===== src/rtl/res_disp.sv =====
// Result display stage: captures an 8-bit result, converts it to hex or BCD digits
// with a one-bit-per-cycle shift-add-3 engine, and scans it onto a 4-digit common-anode display.
module res_disp #(
  parameter int SCAN_DIV = 16
) (
  input  logic       clk,
  input  logic       rst,
  input  logic [3:0] disp_high,
  input  logic [3:0] disp_low,
  input  logic       disp_load,
  input  logic       disp_dec,
  input  logic       disp_blank,
  output logic       disp_busy,
  output logic [6:0] disp_seg,
  output logic [3:0] disp_an
);

  localparam int CNT_W = (SCAN_DIV > 2) ? $clog2(SCAN_DIV) : 1;

  typedef enum logic {IDLE, CONV} state_t;

  state_t      r_state, w_state_nxt;
  logic [7:0]  r_val;
  logic        r_dec;
  logic [11:0] r_bcd;
  logic [2:0]  r_bit;
  logic [3:0]  r_d2, r_d1, r_d0;
  logic        r_show_dec;
  logic [CNT_W-1:0] r_cnt;
  logic [1:0]  r_idx;
  logic [3:0]  r_an;
  logic [6:0]  r_seg;

  logic        w_accept, w_done;
  logic        w_in_bit;
  logic [11:0] w_adj, w_bcd_nxt;
  logic [3:0]  w_digit;
  logic        w_blank;

  function automatic logic [6:0] seg7(input logic [3:0] d);
    case (d)
      4'h0: seg7 = 7'h40; 4'h1: seg7 = 7'h79; 4'h2: seg7 = 7'h24; 4'h3: seg7 = 7'h30;
      4'h4: seg7 = 7'h19; 4'h5: seg7 = 7'h12; 4'h6: seg7 = 7'h02; 4'h7: seg7 = 7'h78;
      4'h8: seg7 = 7'h00; 4'h9: seg7 = 7'h10; 4'hA: seg7 = 7'h08; 4'hB: seg7 = 7'h03;
      4'hC: seg7 = 7'h46; 4'hD: seg7 = 7'h21; 4'hE: seg7 = 7'h06; default: seg7 = 7'h0E;
    endcase
  endfunction

  always_comb begin
    w_state_nxt = r_state;
    w_accept    = 1'b0;
    w_done      = 1'b0;
    case (r_state)
      IDLE: if (disp_load) begin
        w_accept    = 1'b1;
        w_state_nxt = CONV;
      end
      CONV: if (r_bit == 3'd7) begin
        w_done      = 1'b1;
        w_state_nxt = IDLE;
      end
      default: w_state_nxt = IDLE;
    endcase
  end

  // Captured value stays intact (hex digits need it); bits are picked MSB first by r_bit.
  always_comb begin
    w_in_bit = r_val[3'd7 - r_bit];
    w_adj    = r_bcd;
    for (int n = 0; n < 3; n++) begin
      if (r_bcd[n*4 +: 4] >= 4'd5) w_adj[n*4 +: 4] = r_bcd[n*4 +: 4] + 4'd3;
    end
    w_bcd_nxt = {w_adj[10:0], w_in_bit};
  end

  always_ff @(posedge clk or posedge rst) begin
    if (rst) begin
      r_state    <= IDLE;
      r_val      <= 8'h00;
      r_dec      <= 1'b0;
      r_bcd      <= 12'h000;
      r_bit      <= 3'd0;
      r_d2       <= 4'h0;
      r_d1       <= 4'h0;
      r_d0       <= 4'h0;
      r_show_dec <= 1'b0;
    end else begin
      r_state <= w_state_nxt;
      if (w_accept) begin
        r_val <= {disp_high, disp_low};
        r_dec <= disp_dec;
        r_bcd <= 12'h000;
        r_bit <= 3'd0;
      end else if (r_state == CONV) begin
        r_bcd <= w_bcd_nxt;
        r_bit <= r_bit + 3'd1;
      end
      // Shown digits change only here, so a conversion never leaks partial results.
      if (w_done) begin
        r_show_dec <= r_dec;
        if (r_dec) begin
          r_d2 <= w_bcd_nxt[11:8];
          r_d1 <= w_bcd_nxt[7:4];
          r_d0 <= w_bcd_nxt[3:0];
        end else begin
          r_d2 <= 4'h0;
          r_d1 <= r_val[7:4];
          r_d0 <= r_val[3:0];
        end
      end
    end
  end

  always_comb begin
    w_digit = 4'h0;
    w_blank = 1'b1;
    case (r_idx)
      2'd0: begin
        w_digit = r_d0;
        w_blank = 1'b0;
      end
      2'd1: begin
        w_digit = r_d1;
        w_blank = r_show_dec ? (disp_blank && r_d2 == 4'h0 && r_d1 == 4'h0)
                             : (disp_blank && r_d1 == 4'h0);
      end
      2'd2: begin
        w_digit = r_d2;
        w_blank = r_show_dec ? (disp_blank && r_d2 == 4'h0) : 1'b1;
      end
      default: begin
        w_digit = 4'h0;
        w_blank = 1'b1;
      end
    endcase
  end

  always_ff @(posedge clk or posedge rst) begin
    if (rst) begin
      r_cnt <= '0;
      r_idx <= 2'd0;
      r_an  <= 4'b1111;
      r_seg <= 7'h7F;
    end else begin
      if (r_cnt == CNT_W'(SCAN_DIV - 1)) begin
        r_cnt <= '0;
        r_idx <= r_idx + 2'd1;
      end else begin
        r_cnt <= r_cnt + CNT_W'(1);
      end
      r_an  <= ~(4'b0001 << r_idx);
      r_seg <= w_blank ? 7'h7F : seg7(w_digit);
    end
  end

  assign disp_busy = (r_state == CONV);
  assign disp_seg  = r_seg;
  assign disp_an   = r_an;

endmodule


===== config.mk =====
export PLATFORM = asap7
export DESIGN_NAME = res_disp
export DESIGN_NICKNAME = d
export VERILOG_FILES = /design/src/rtl/res_disp.sv
export SDC_FILE = /design/constraint.sdc
export NUM_CORES = 1
export LEC_CHECK = 0
export ABC_AREA = 1
export BUFFER_PORTS_ARGS = -buffer_cell BUFx2_ASAP7_75t_R
export CAP_MARGIN = 0
export CORE_ASPECT_RATIO = 1.1
export CORE_MARGIN = 1.5
export CORE_UTILIZATION = 60
export CORNER = WC
export CTS_CLUSTER_DIAMETER = 30
export CTS_CLUSTER_SIZE = 14
export DETAILED_ROUTE_END_ITERATION = 12
export GPL_ROUTABILITY_DRIVEN = 0
export GPL_TIMING_DRIVEN = 0
export HOLD_SLACK_MARGIN = 6.0
export PLACE_DENSITY = 0.88
export REMOVE_ABC_BUFFERS = 1
export SYNTH_ARGS = -nofsm -noshare
export SYNTH_HDL_FRONTEND = slang
export SYNTH_SLANG_ARGS = --single-unit

===== constraint.sdc =====
# times in ps, capacitances in fF
create_clock -name clk -period 540 [get_ports clk]
set_input_delay 54 -clock clk [delete_from_list [all_inputs] [get_ports clk]]
set_output_delay 54 -clock clk [all_outputs]
set_load 3 [all_outputs]

Yosys cells after proc, flatten, opt, wreduce, memory -nomap -nowiden
Memory sizes are Yosys's and may differ from the RTL's.
Index checks and enable logic that the tools add are counted.
Cells by class
  add/subtract/negate cells: 7
  $mul: 0
  divide/modulo/power cells: 0
  magnitude comparators: 4
  eq/ne operators: 4
  shift operators: 1
  multiplexer cells: 24
  bitwise logic cells: 2
  reductions and logical operators: 7
Operators by type and width (number)
  12-bit 2-to-1 mux: 2
  4-bit 2-to-1 mux: 6
  4-bit by 3-bit greater-or-equal comparator with 1-bit output (second input constant): 3
  4-bit one-hot mux with 3 select lines: 1
  3-bit 2-to-1 mux: 3
  4-bit by 2-bit adder with 4-bit output (second input constant): 2
  4-bit zero test: 2
  1-bit 2-to-1 mux: 8
  7-bit 2-to-1 mux: 1
  4-bit by 1-bit adder with 4-bit output (second input constant): 1
  4-bit == test (second input constant): 1
  3-bit by 4-bit < comparator with 1-bit output (second input constant): 1
  4-bit inverter: 1
  1-bit by 2-bit << shifter with 4-bit output (first input constant): 1
  3-bit by 1-bit adder with 3-bit output (second input constant): 1
  3-bit by 2-bit adder with 3-bit output (second input constant): 1
  1-bit binary-select mux with 3-bit select: 1
  3-bit == test (second input constant): 1
  1-bit logical AND: 3
  1-bit one-hot mux with 3 select lines: 1
  3-bit subtractor (first input constant): 1
  2-bit by 1-bit adder with 2-bit output (second input constant): 1
  2-bit by 1-bit == test with 1-bit output (second input constant): 1
  2-bit == test (second input constant): 1
  other kinds (4): 4
Word-level totals
  bits in registers: 55
  bits in latches: 0
  RAM bits: 0
  memory bits (read-only): 112
  input port bits: 13
  logic and storage cells: 63
  memories kept: 1
Memory list
  (no name shown): depth 16, width 7, rd ports 1, clocked after memory_dff 0, write ports 0, line 41  | case (d)

Longest topological paths before layout
Gate-level depths: netlist of the first run.
  word-level depth: 6
  depth in mapped cells: 10

Worst setup path before layout of the first run
Ideal clock, no wire load.
  path type: register to register
  start point: register r_idx[0]
  end point: register r_seg[0] (netlist: disp_seg[0])
  library setup time: 35.8 ps
  arrival time: 354.7 ps
  required time: 504.2 ps
  path slack: 149.5 ps
  stages on the path, launching flop included: 9
  path buffers: 1
  path through: DFFASRHQNx1 -> BUFx12f -> NOR3x1 -> INVx1 -> NAND2x2 -> NAND2x2 -> OAI21x1 -> NOR2x1 -> NAND2x2
Between the ends
  word-level cells in the longest chain between the ends: 4
  elaborated cells on any way between the ends: 7
  classes of those cells: eq/ne (2); mux (3); reduce/logical (1); memory (1)
RTL lines
  from (decl): line 30  | logic [1:0] r_idx;
  from (signal assigned): line 147  | r_idx <= r_idx + 2'd1;
  2-bit == test (tied with other cells): line 117  | case (r_idx)
  4-bit one-hot mux with 3 select lines: line 117
  memory 16 x 7 bit
  7-bit 2-to-1 mux (*): line 152  | r_seg <= w_blank ? 7'h7F : seg7(w_digit);
  to (signal assigned): line 152
  to (decl): line 32  | logic [6:0] r_seg;
Every way passes the cells marked *; elsewhere a longest branch is shown, timed or not.
A chain may end at the register's enable or synchronous reset.

Worst setup path after layout of the first run
  start point: register r_idx[0]
  end point: register r_seg[3] (netlist: disp_seg[3])
The elaborated chain is that of the path after synthesis.

==> impl_metrics.env, run 1 <==
export IMPL_outcome="finished, final reports clean"
export IMPL_cts_buffer_depth=2
export IMPL_htreeDepth=2
export IMPL_route_m3_wl_um=364
export IMPL_post_route_period_util_pct=93.8
export IMPL_start_util_pct=62.5
export IMPL_antenna_cells=0
export IMPL_die_h_um=12.2
export IMPL_ys_types=34
export IMPL_routed_wl_um=690
export IMPL_post_dp_hpwl_um=562
export IMPL_slew_violations=0
export IMPL_cellPowerDensity_mw_per_mm2=7280
export IMPL_clock_latency_ps=90
export IMPL_die_area_um2=139
export IMPL_crit_required_ps=604
export IMPL_hold_ws_ps=17.3
export IMPL_setup_ws_ps=33.7
export IMPL_synth_cells=315
export IMPL_final_util_pct=71.8
export IMPL_area_growth_pct=14.9
export IMPL_slowest_stage="DFFASRHQNx1"
export IMPL_row_count=33
export IMPL_grt_pass1_wl_um=1200
export IMPL_grt_max_degree=34
export IMPL_drt_iter0_markers=64
export IMPL_setup_tns_ps=0
export IMPL_grt_pass1_vias=2739
export IMPL_relSlewSlack_pct=18.4
export IMPL_synth_main_ff_cell="DFFASRHQNx1"
export IMPL_hp_class="primary input to flip-flop"
export IMPL_drt_pass1_iterations=2
export IMPL_avgSynthCellArea_um2=0.147
export IMPL_crit_top_cell="NAND2x2"
export IMPL_cts_tree="built"
export IMPL_tightest_slew_ps=261
export IMPL_ctsResizeCount=0
export IMPL_synth_top_cell_by_area="DFFASRHQNx1"
export IMPL_gr_total_overflow=0
export IMPL_crit_type="flip-flop to flip-flop"
export IMPL_clkTransAtPathRegs_ps=77
export IMPL_core_area_um2=74.1
export IMPL_cp_depth=8
export IMPL_routed_top_layer="M5"
export IMPL_worst_path_buf_inv=1
export IMPL_nets=418
export IMPL_crit_chain="NOR2x2, NAND2x2, NAND3x2, INVx5, NAND2x2, AOI21x1, NAND2x2, NAND2x2"
export IMPL_cp_max_fo=11
export IMPL_holdPathStages=3
export IMPL_synth_most_common_cell="INVx1"
export IMPL_yosys_warnings=1
export IMPL_layout_min_cycle_time_ps=506
export IMPL_die_w_um=11.4
export IMPL_m2Wirelength_um=238
export IMPL_io_pins=25
export IMPL_skew_ps=12.7
export IMPL_yosys_top_cells_count="INVx1 (57), DFFASRHQNx1 (55), AO21x1 (33), NOR2x1 (18), AOI21x1 (16)"
export IMPL_start_kind="flip-flop"
export IMPL_synthArstFlopShare_pct=100
export IMPL_power_leakage_uw=0.502
export IMPL_ctsRootBufferMaster="BUFx2"
export IMPL_post_place_ws_ps=8.91
export IMPL_grt_usage_pct=6.55
export IMPL_numPortBuffers=24
export IMPL_yosysSeqAreaShare_pct=45.0
export IMPL_wl_per_cell_um=1.46
export IMPL_fmax_mhz=1970
export IMPL_vias=2820
export IMPL_cp_data_arrival_time_ps=570
export IMPL_crit_family="flip-flops"
export IMPL_yosys_area_top_type_share_pct=45.0
export IMPL_critPathCaptureType="flip-flop"
export IMPL_rsz0062_at_grt="no"
export IMPL_synthesis_area_um2=46.3
export IMPL_vias_per_cell=5.97
export IMPL_drcViolationCount=0
export IMPL_drv_cap=0
export IMPL_ir_worst_vdd_uv=2080
export IMPL_netlist_top_cells_area="DFFASRHQNx1 (45%), AO21x1 (6.2%), INVx1 (5.4%), AOI21x1 (4.0%), NOR2x1 (3.4%)"
export IMPL_cts_buffers=5
export IMPL_finalHoldViolCount=0
export IMPL_routed_wl_m4_um=64
export IMPL_drive_gt1_share_pct=27.1
export IMPL_yosys_register_bits=55
export IMPL_setup_viol=0
export IMPL_rr_worst_depth=8
export IMPL_critPathMaxStageDelay_ps=209
export IMPL_cts_sinks=55
export IMPL_postRouteAntennaNets=0
worst reg2reg max path: stages, from the launching register on:
cell,delay [ps]
DFFASRHQNx1,209
NOR2x2,76
NAND2x2,37
NAND3x2,37
INVx5,26
NAND2x2,20
AOI21x1,36
NAND2x2,24
NAND2x2,17
cells by family after synthesis:
family,share of synthesized area (%)
xor gates and xnor gates,3.12
DFF,45.0
and+or+nand+nor,21.6
AOI/OAI and AO/OA,21.0
other,0.0944
buffers and inverters,9.16
path summary, 6_finish.rpt:
| check | from | to | slack [ps] |
|---|---|---|---|
| worst min register to register | r_bcd[6]$_DFFE_PP0P_ | r_bcd[6]$_DFFE_PP0P_ | 79 |
| worst min-delay path | disp_load | r_dec$_DFFE_PP0P_ | 17 |
| min in group asynchronous | rst | r_val[5]$_DFFE_PP0P_ | 28 |
| worst max-delay path | r_idx[0]$_DFFE_PP0P_ | disp_seg[3]$_DFF_PP1_ | 34 |
| worst max register to register | r_idx[0]$_DFFE_PP0P_ | disp_seg[3]$_DFF_PP1_ | 34 |
| max in group asynchronous | rst | r_bcd[10]$_DFFE_PP0P_ | 390 |
metrics by stage:
stage | instance area [um2] | cells | power, uW
2_1_floorplan | 47.6 | 359 | 324
3_3_place_gp | 51.2 | 449 | 344
3_5_place_dp | 51.6 | 450 | 348
4_1_cts | 53.2 | 472 | 387
5_1_grt | 53.2 | 472 | 403
6_report | 53.2 | 472 | 387
where the power goes:
group	leakage (uW)	switching, uW	total [uW]	internal, uW
combinational	0.357	99.1	188	88.1
sequential	0.137	25.4	161	135
clock	0.00825	29.2	38.9	9.76
total	0.502	154	387	233
repair_timing:
action	4_1_cts	5_1_grt
setup buffers	1	0
setup endpoints to repair	1	0
endpoints found under the hold margin	31	0
hold buffers	13	0
flip-flops by register name, summed over array words and instances (netlist names):
register,cells
disp_an,4
disp_busy,1
disp_seg,7
r_bcd,12
r_bit,3
r_cnt,4
r_d0,4
r_d1,4
r_d2,4
r_dec,1
r_idx,2
r_show_dec,1
r_val,8
layer usage:
| layer | track usage, % | vias to the layer above |
|---|---|---|
| M2 | 14.2 | 1542 |
| M1 | - | 1129 |
| M7 | 0 | - |
| M6 | 0 | 0 |
| M4 | 1.75 | 20 |
| M5 | 1.98 | 0 |
| M3 | 13.9 | 129 |
final cells by class:
| type | instances | area [um2] |
|---|---|---|
| Sequential cell | 55 | 20.8 |
| Multi-Input combinational cell | 185 | 21.2 |
| Clock inverter | 3 | 0.233 |
| Tie cell | 55 | 2.41 |
| Tap cell | 66 | 1.92 |
| Timing Repair Buffer | 39 | 3.11 |
| Clock buffer | 5 | 0.365 |
| Inverter | 64 | 3.15 |
| Fill cell | 370 | 20.9 |
layout by cell type, fill, tap and decap left out, types with 5 or more instances in the layout:
cell type,synthesis,final
AND2x2,12,12
AND3x1,14,14
AO21x1,33,33
AO22x1,9,9
AOI21x1,16,16
BUFx2,7,42
DFFASRHQNx1,55,55
INVx1,57,56
NAND2x1,12,12
NAND2x2,9,9
NAND3x1,5,5
NOR2x1,18,18
OA21x2,9,9
OAI21x1,11,11
TIEHIx1,1,55
XOR2x2,9,9
Power figures use the tool's default switching activity.
==> run 2, diff against run 1 <==
CTS_BUF_LIST = BUFx16f_ASAP7_75t_R   (was unset)
==> run 2 against run 1 <==
Against the previous run:
- combinational power down 4%
- hold slack better by 8.3 ps
- sequential share of layout area down 0.16 points
- die area unchanged
- worst setup slack better by 11 ps
- largest power group unchanged
==> impl_metrics.env, run 2 (same netlist as run 1, synthesis figures left out) <==
export IMPL_outcome="finished, final reports clean"
export IMPL_post_route_period_util_pct=91.8
export IMPL_dpl_cell_count=450
export IMPL_cp_data_arrival_time_ps=522
export IMPL_setup_tns_ps=0
export IMPL_vias=2789
export IMPL_die_h_um=12.2
export IMPL_clock_latency_ps=58
export IMPL_top_register="r_bcd"
export IMPL_ir_worst_vdd_uv=2800
export IMPL_io_pins=25
export IMPL_cts_buffers=5
export IMPL_relSlewSlack_pct=18.9
export IMPL_routed_top_layer="M5"
export IMPL_cts_setup_buffers=0
export IMPL_nets=404
export IMPL_core_area_um2=74.1
export IMPL_die_w_um=11.4
export IMPL_hp_class="primary input to asynchronous set/reset pin"
export IMPL_post_dp_hpwl_um=562
export IMPL_final_area_um2=53.5
export IMPL_antenna_cells=0
export IMPL_dpl_cell_area_um2=51.6
export IMPL_gr_total_overflow=0
export IMPL_skew_ps=4.47
export IMPL_drcViolationCount=0
export IMPL_routed_wl_um=699
export IMPL_numPortBuffers=24
export IMPL_row_count=33
export IMPL_largest_register_ffs=12
export IMPL_power_total_uw=434
export IMPL_timing_rr_start="r_idx[1]$_DFFE_PP0P_"
export IMPL_grt_pass1_wl_um=1200
export IMPL_fmax_mhz=2020
export IMPL_routed_wl_m4_um=68
export IMPL_layout_min_cycle_time_ps=496
export IMPL_cts_tree="built"
export IMPL_fin_cells=458
export IMPL_finalHoldViolCount=0
export IMPL_regArea_um2=20.8
export IMPL_final_common_cell="INVx1"
export IMPL_rr_worst_depth=8
export IMPL_multiInputGateArea_um2=21.2
export IMPL_rsz0062_at_grt="no"
export IMPL_drt_iter0_markers=104
export IMPL_cellPowerDensity_mw_per_mm2=8110
export IMPL_cts_sinks=55
export IMPL_start_kind="flip-flop"
export IMPL_cp_max_fo=8
export IMPL_vias_per_cell=6.09
export IMPL_setup_viol=0
export IMPL_area_growth_pct=15.4
export IMPL_final_util_pct=72.1
export IMPL_route_m3_wl_um=370
export IMPL_cts_buffer_depth=2
export IMPL_fillers=361
export IMPL_drv_cap=0
export IMPL_grt_pass1_vias=2704
export IMPL_drive_gt1_share_pct=24.7
export IMPL_critPathCaptureType="flip-flop"
export IMPL_clkTransAtPathRegs_ps=17
export IMPL_wl_per_cell_um=1.53
export IMPL_start_util_pct=62.5
export IMPL_grt_usage_pct=6.64
export IMPL_die_area_um2=139
export IMPL_crit_type="flip-flop to flip-flop"
export IMPL_m2Wirelength_um=235
export IMPL_tightest_slew_ps=260
export IMPL_grt_max_degree=34
export IMPL_power_leakage_uw=0.519
export IMPL_htreeDepth=2
export IMPL_slew_violations=0
export IMPL_final_cell_mix="INVx1 (56), DFFASRHQNx1 (55), TIEHIx1 (55)"
export IMPL_crit_required_ps=566
export IMPL_drt_pass1_iterations=2
export IMPL_r2r_setup_slack_ps=44
export IMPL_r2r_end="disp_seg[0]$_DFF_PP1_"
export IMPL_postRouteAntennaNets=0
export IMPL_ctsRootBufferMaster="BUFx16f"
-- run 2: cell types whose count changed in the layout (fill, tap and decap cells not counted) --
cell / change
AND3x1: -1
AND3x2: +1
BUFx2: -18
BUFx3: -1
BUFx16f: +5
-- run 2: metal layers --
layer	GRT usage (%)	up-vias
M1	-	1101
M2	14.4	1530
M3	14.1	139
M4	1.75	19
M5	1.98	0
M6	0	0
M7	0	-
-- run 2: how the worst max path moves through the flow --
stage / slack [ps] / start / end / cells past startpoint
floorplan: 71 / disp_busy$_DFF_PP0_ / r_d0[2]$_DFFE_PP0P_ / 5
global placement: 13 / disp_busy$_DFF_PP0_ / r_d0[2]$_DFFE_PP0P_ / 5
finish: 44 / r_idx[1]$_DFFE_PP0P_ / disp_seg[0]$_DFF_PP1_ / 8
detailed placement: 9 / disp_busy$_DFF_PP0_ / r_d0[2]$_DFFE_PP0P_ / 5
CTS: 6 / disp_busy$_DFF_PP0_ / r_d0[2]$_DFFE_PP0P_ / 5
global route: 26 / r_idx[0]$_DFFE_PP0P_ / disp_seg[3]$_DFF_PP1_ / 8
-- run 2: layout make-up --
cell class                 count  share of cell area [%]
multi-input combinational    185                    39.7
sequential                    55                    39.0
inverter                      64                    5.89
tie                           55                    4.50
timing repair buffer          25                    3.87
tap                           66                    3.60
clock buffer                   5                    3.00
clock inverter                 3                   0.436
-- run 2: report_power, final --
group          switching (uW)  internal (uW)  total [uW]
Sequential               29.4            137         166
Clock                    33.9           51.9        85.9
Combinational            94.7           86.4         181
-- run 2: critical path, cell delays in order (launching register included) --
cell and delay [ps]:
DFFASRHQNx1 194, INVx8 42, NAND3x1 48, NAND3x2 47, INVx3 31, NAND2x1 25, OAI21x1 28, NOR2x1 28
NAND2x2 17
-- run 2: through the flow --
stage | setup WS [ps] | hold WS, ps
after floorplan | 70.7 | 64.6
after global placement | 12.6 | 81.4
after detailed placement | 8.91 | 82.1
after CTS | 5.93 | 26.9
after global routing | 26.1 | 27.5
final | 44.5 | 25.6
-- run 2: repair_timing --
| item | 4_1_cts | 5_1_grt |
|---|---|---|
| gates resized for setup | 0 | 1 |
| endpoints found under the setup margin | 0 | 4 |
| hold buffers | 0 | 0 |
==> run 3, diff against run 2 <==
ABC_AREA = unset   (was 1)
CTS_CLUSTER_SIZE = 30   (was 14)
==> run 3 against run 2 <==
Against the previous run:
- non-clock buffer count increased by 4
- sequential share of layout area rose by 1.4 points
- cell area decreased by 3.4%
- via count is 3.7% higher
- critical endpoint is now r_d1[0]$_DFFE_PP0P_
- highest routed layer unchanged
==> impl_metrics.env, run 3 <==
export IMPL_setup_ws_ps=38.5
export IMPL_crit_type="flip-flop to flip-flop"
export IMPL_clkTransAtPathRegs_ps=18
export IMPL_io_pins=25
export IMPL_final_util_pct=73.3
export IMPL_synth_top_cell_by_area="DFFASRHQNx1"
export IMPL_yosys_area_share_xor_xnor_pct=3.61
export IMPL_relSlewSlack_pct=26.2
export IMPL_nets=391
export IMPL_setup_viol=0
export IMPL_busiest_layer="M3"
export IMPL_area_growth_pct=16.2
export IMPL_rsz0062_at_grt="no"
export IMPL_postRouteAntennaNets=0
export IMPL_synth_cells=304
export IMPL_finalHoldViolCount=0
export IMPL_outcome="finished, final reports clean"
export IMPL_die_h_um=12.0
export IMPL_yosysSeqAreaShare_pct=46.9
export IMPL_synth_most_common_cell="DFFASRHQNx1"
export IMPL_antenna_cells=0
export IMPL_ctsResizeCount=0
export IMPL_drt_iter0_markers=76
export IMPL_die_area_um2=135
export IMPL_synth_comb_area_leader="compound AO/OA/AOI/OAI gates"
export IMPL_hold_ws_ps=18.2
export IMPL_tightest_slew_ps=236
export IMPL_gr_usage_m2_pct=14.2
export IMPL_post_place_ws_ps=31.8
export IMPL_yosys_top_cells_count="DFFASRHQNx1 (55), NAND2x1 (40), INVx1 (37), AO21x1 (22), OA21x2 (18)"
export IMPL_cts_tree="built"
export IMPL_grt_usage_pct=6.74
export IMPL_skew_ps=3.54
export IMPL_core_area_um2=70.5
export IMPL_final_cell_mix="DFFASRHQNx1 (55), TIEHIx1 (55), NAND2x1 (40)"
export IMPL_vias_per_cell=6.55
export IMPL_post_dp_hpwl_um=570
export IMPL_grt_max_degree=20
export IMPL_hp_class="primary input to asynchronous set/reset pin"
export IMPL_power_leakage_uw=0.522
export IMPL_power_total_uw=436
export IMPL_largest_register_ffs=12
export IMPL_vias=2893
export IMPL_fmax_mhz=1990
export IMPL_grt_use_m4_pct=1.59
export IMPL_numPortBuffers=24
export IMPL_yosys_area_top_type_share_pct=46.9
export IMPL_rr_worst_depth=4
export IMPL_drt_pass1_iterations=3
export IMPL_synth_compound_gate_area_share_pct=23.6
export IMPL_htreeDepth=2
export IMPL_cts_buffer_depth=2
export IMPL_clock_latency_ps=56
export IMPL_layout_min_cycle_time_ps=501
export IMPL_synthArstFlopShare_pct=100
export IMPL_cts_sinks=55
export IMPL_cts_buffers=5
export IMPL_setup_tns_ps=0
export IMPL_synthSimpleGateAreaFrac_pct=18.2
export IMPL_crit_required_ps=563
export IMPL_cts_setup_buffers=0
export IMPL_die_w_um=11.2
export IMPL_synth_fa_ha_area_share_pct=0.295
export IMPL_gr_total_overflow=0
export IMPL_start_util_pct=63.1
export IMPL_drcViolationCount=0
export IMPL_post_route_period_util_pct=92.9
export IMPL_hold_buffers=0
export IMPL_critPathCaptureType="flip-flop"
export IMPL_yosys_warnings=1
export IMPL_grt_pass1_wl_um=1210
export IMPL_row_count=32
export IMPL_drive_gt1_share_pct=28.3
export IMPL_ir_worst_vdd_uv=3300
export IMPL_cp_max_fo=14
export IMPL_m3_usage_pct=14.8
export IMPL_ys_types=35
export IMPL_cellPowerDensity_mw_per_mm2=8440
export IMPL_netlist_top_cells_area="DFFASRHQNx1 (47%), NAND2x1 (7.9%), AO21x1 (4.3%), OAI21x1 (4.2%), OA21x2 (4.1%)"
export IMPL_routed_wl_um=735
export IMPL_cp_data_arrival_time_ps=525
export IMPL_drv_cap=0
export IMPL_synthesis_area_um2=44.4
export IMPL_synth_main_ff_cell="DFFASRHQNx1"
export IMPL_slew_violations=0
export IMPL_avgSynthCellArea_um2=0.146
export IMPL_ctsRootBufferMaster="BUFx16f"
export IMPL_wl_per_cell_um=1.66
export IMPL_grt_pass1_vias=2695
export IMPL_yosys_register_bits=55
export IMPL_top_register="r_bcd"
export IMPL_start_kind="flip-flop"
[run 3: changes by cell type in the layout (fill, tap and decap cells not counted), sizes merged, moves of 8 or more]
cell	change
INV	-26
NAND2	+19
AOI21	-15
OA211	+15
NOR2	-14
AO21	-13
AO22	-9
NAND3	-9
OA21	+9
OR2	+9
XNOR2	+8
[run 3: path summary, 6_finish.rpt]
path,from,to,slack [ps]
worst max-delay path,r_bit[1]$_DFFE_PP0P_,r_d1[0]$_DFFE_PP0P_,39
worst min-delay path,rst,r_val[0]$_DFFE_PP0P_,18
worst max register to register,r_bit[1]$_DFFE_PP0P_,r_d1[0]$_DFFE_PP0P_,39
worst min register to register,r_cnt[0]$_DFF_PP0_,r_cnt[0]$_DFF_PP0_,89
max in group asynchronous,rst,r_cnt[3]$_DFF_PP0_,388
min in group clk,disp_high[3],r_val[7]$_DFFE_PP0P_,33
[run 3: layout make-up]
| type | instances | area, um2 |
|---|---|---|
| Clock buffer | 5 | 1.60 |
| Inverter | 39 | 1.78 |
| Fill cell | 339 | 18.8 |
| Tie cell | 55 | 2.41 |
| Timing Repair Buffer | 29 | 2.68 |
| Multi-Input combinational cell | 193 | 20.3 |
| Clock inverter | 2 | 0.117 |
| Tap cell | 64 | 1.87 |
| Sequential cell | 55 | 20.8 |
[run 3: critical path, stage by stage (launching register included)]
cell,delay [ps]
DFFASRHQNx1,145
OR4x1,108
INVx1,98
OA211x2,95
AOI21x1,20
[run 3: where the power goes]
part           leakage (uW)  switching [uW]  internal (uW)
Clock                0.0368            31.9           50.9
Combinational         0.345            77.0           95.1
Sequential            0.140            45.8            135
Total                 0.522             155            281
[run 3: cell families (layout without fill, tap and decap cells)]
family	Yosys count	in the layout
flip-flops	55	55
other	1	55
XOR/XNOR	10	10
buffers and inverters	55	75
AO/OA/AOI/OAI	91	91
AND/OR/NAND/NOR	91	91
adder cells (fa/ha/maj)	1	1
[run 3: stage by stage]
step / instance area (um2) / cells
3_5_place_dp: 49.9 / 435
2_1_floorplan: 45.3 / 342
5_1_grt: 51.6 / 442
6_report: 51.6 / 442
4_1_cts: 51.6 / 442
3_3_place_gp: 49.0 / 430
[run 3: layer usage]
layer / vias to the layer above / wire length, um
M1: 1118 / -
M2: 1593 / 253
M3: 165 / 394
M4: 17 / 63
M5: 0 / 23
M6: 0 / 0
M7: - / 0
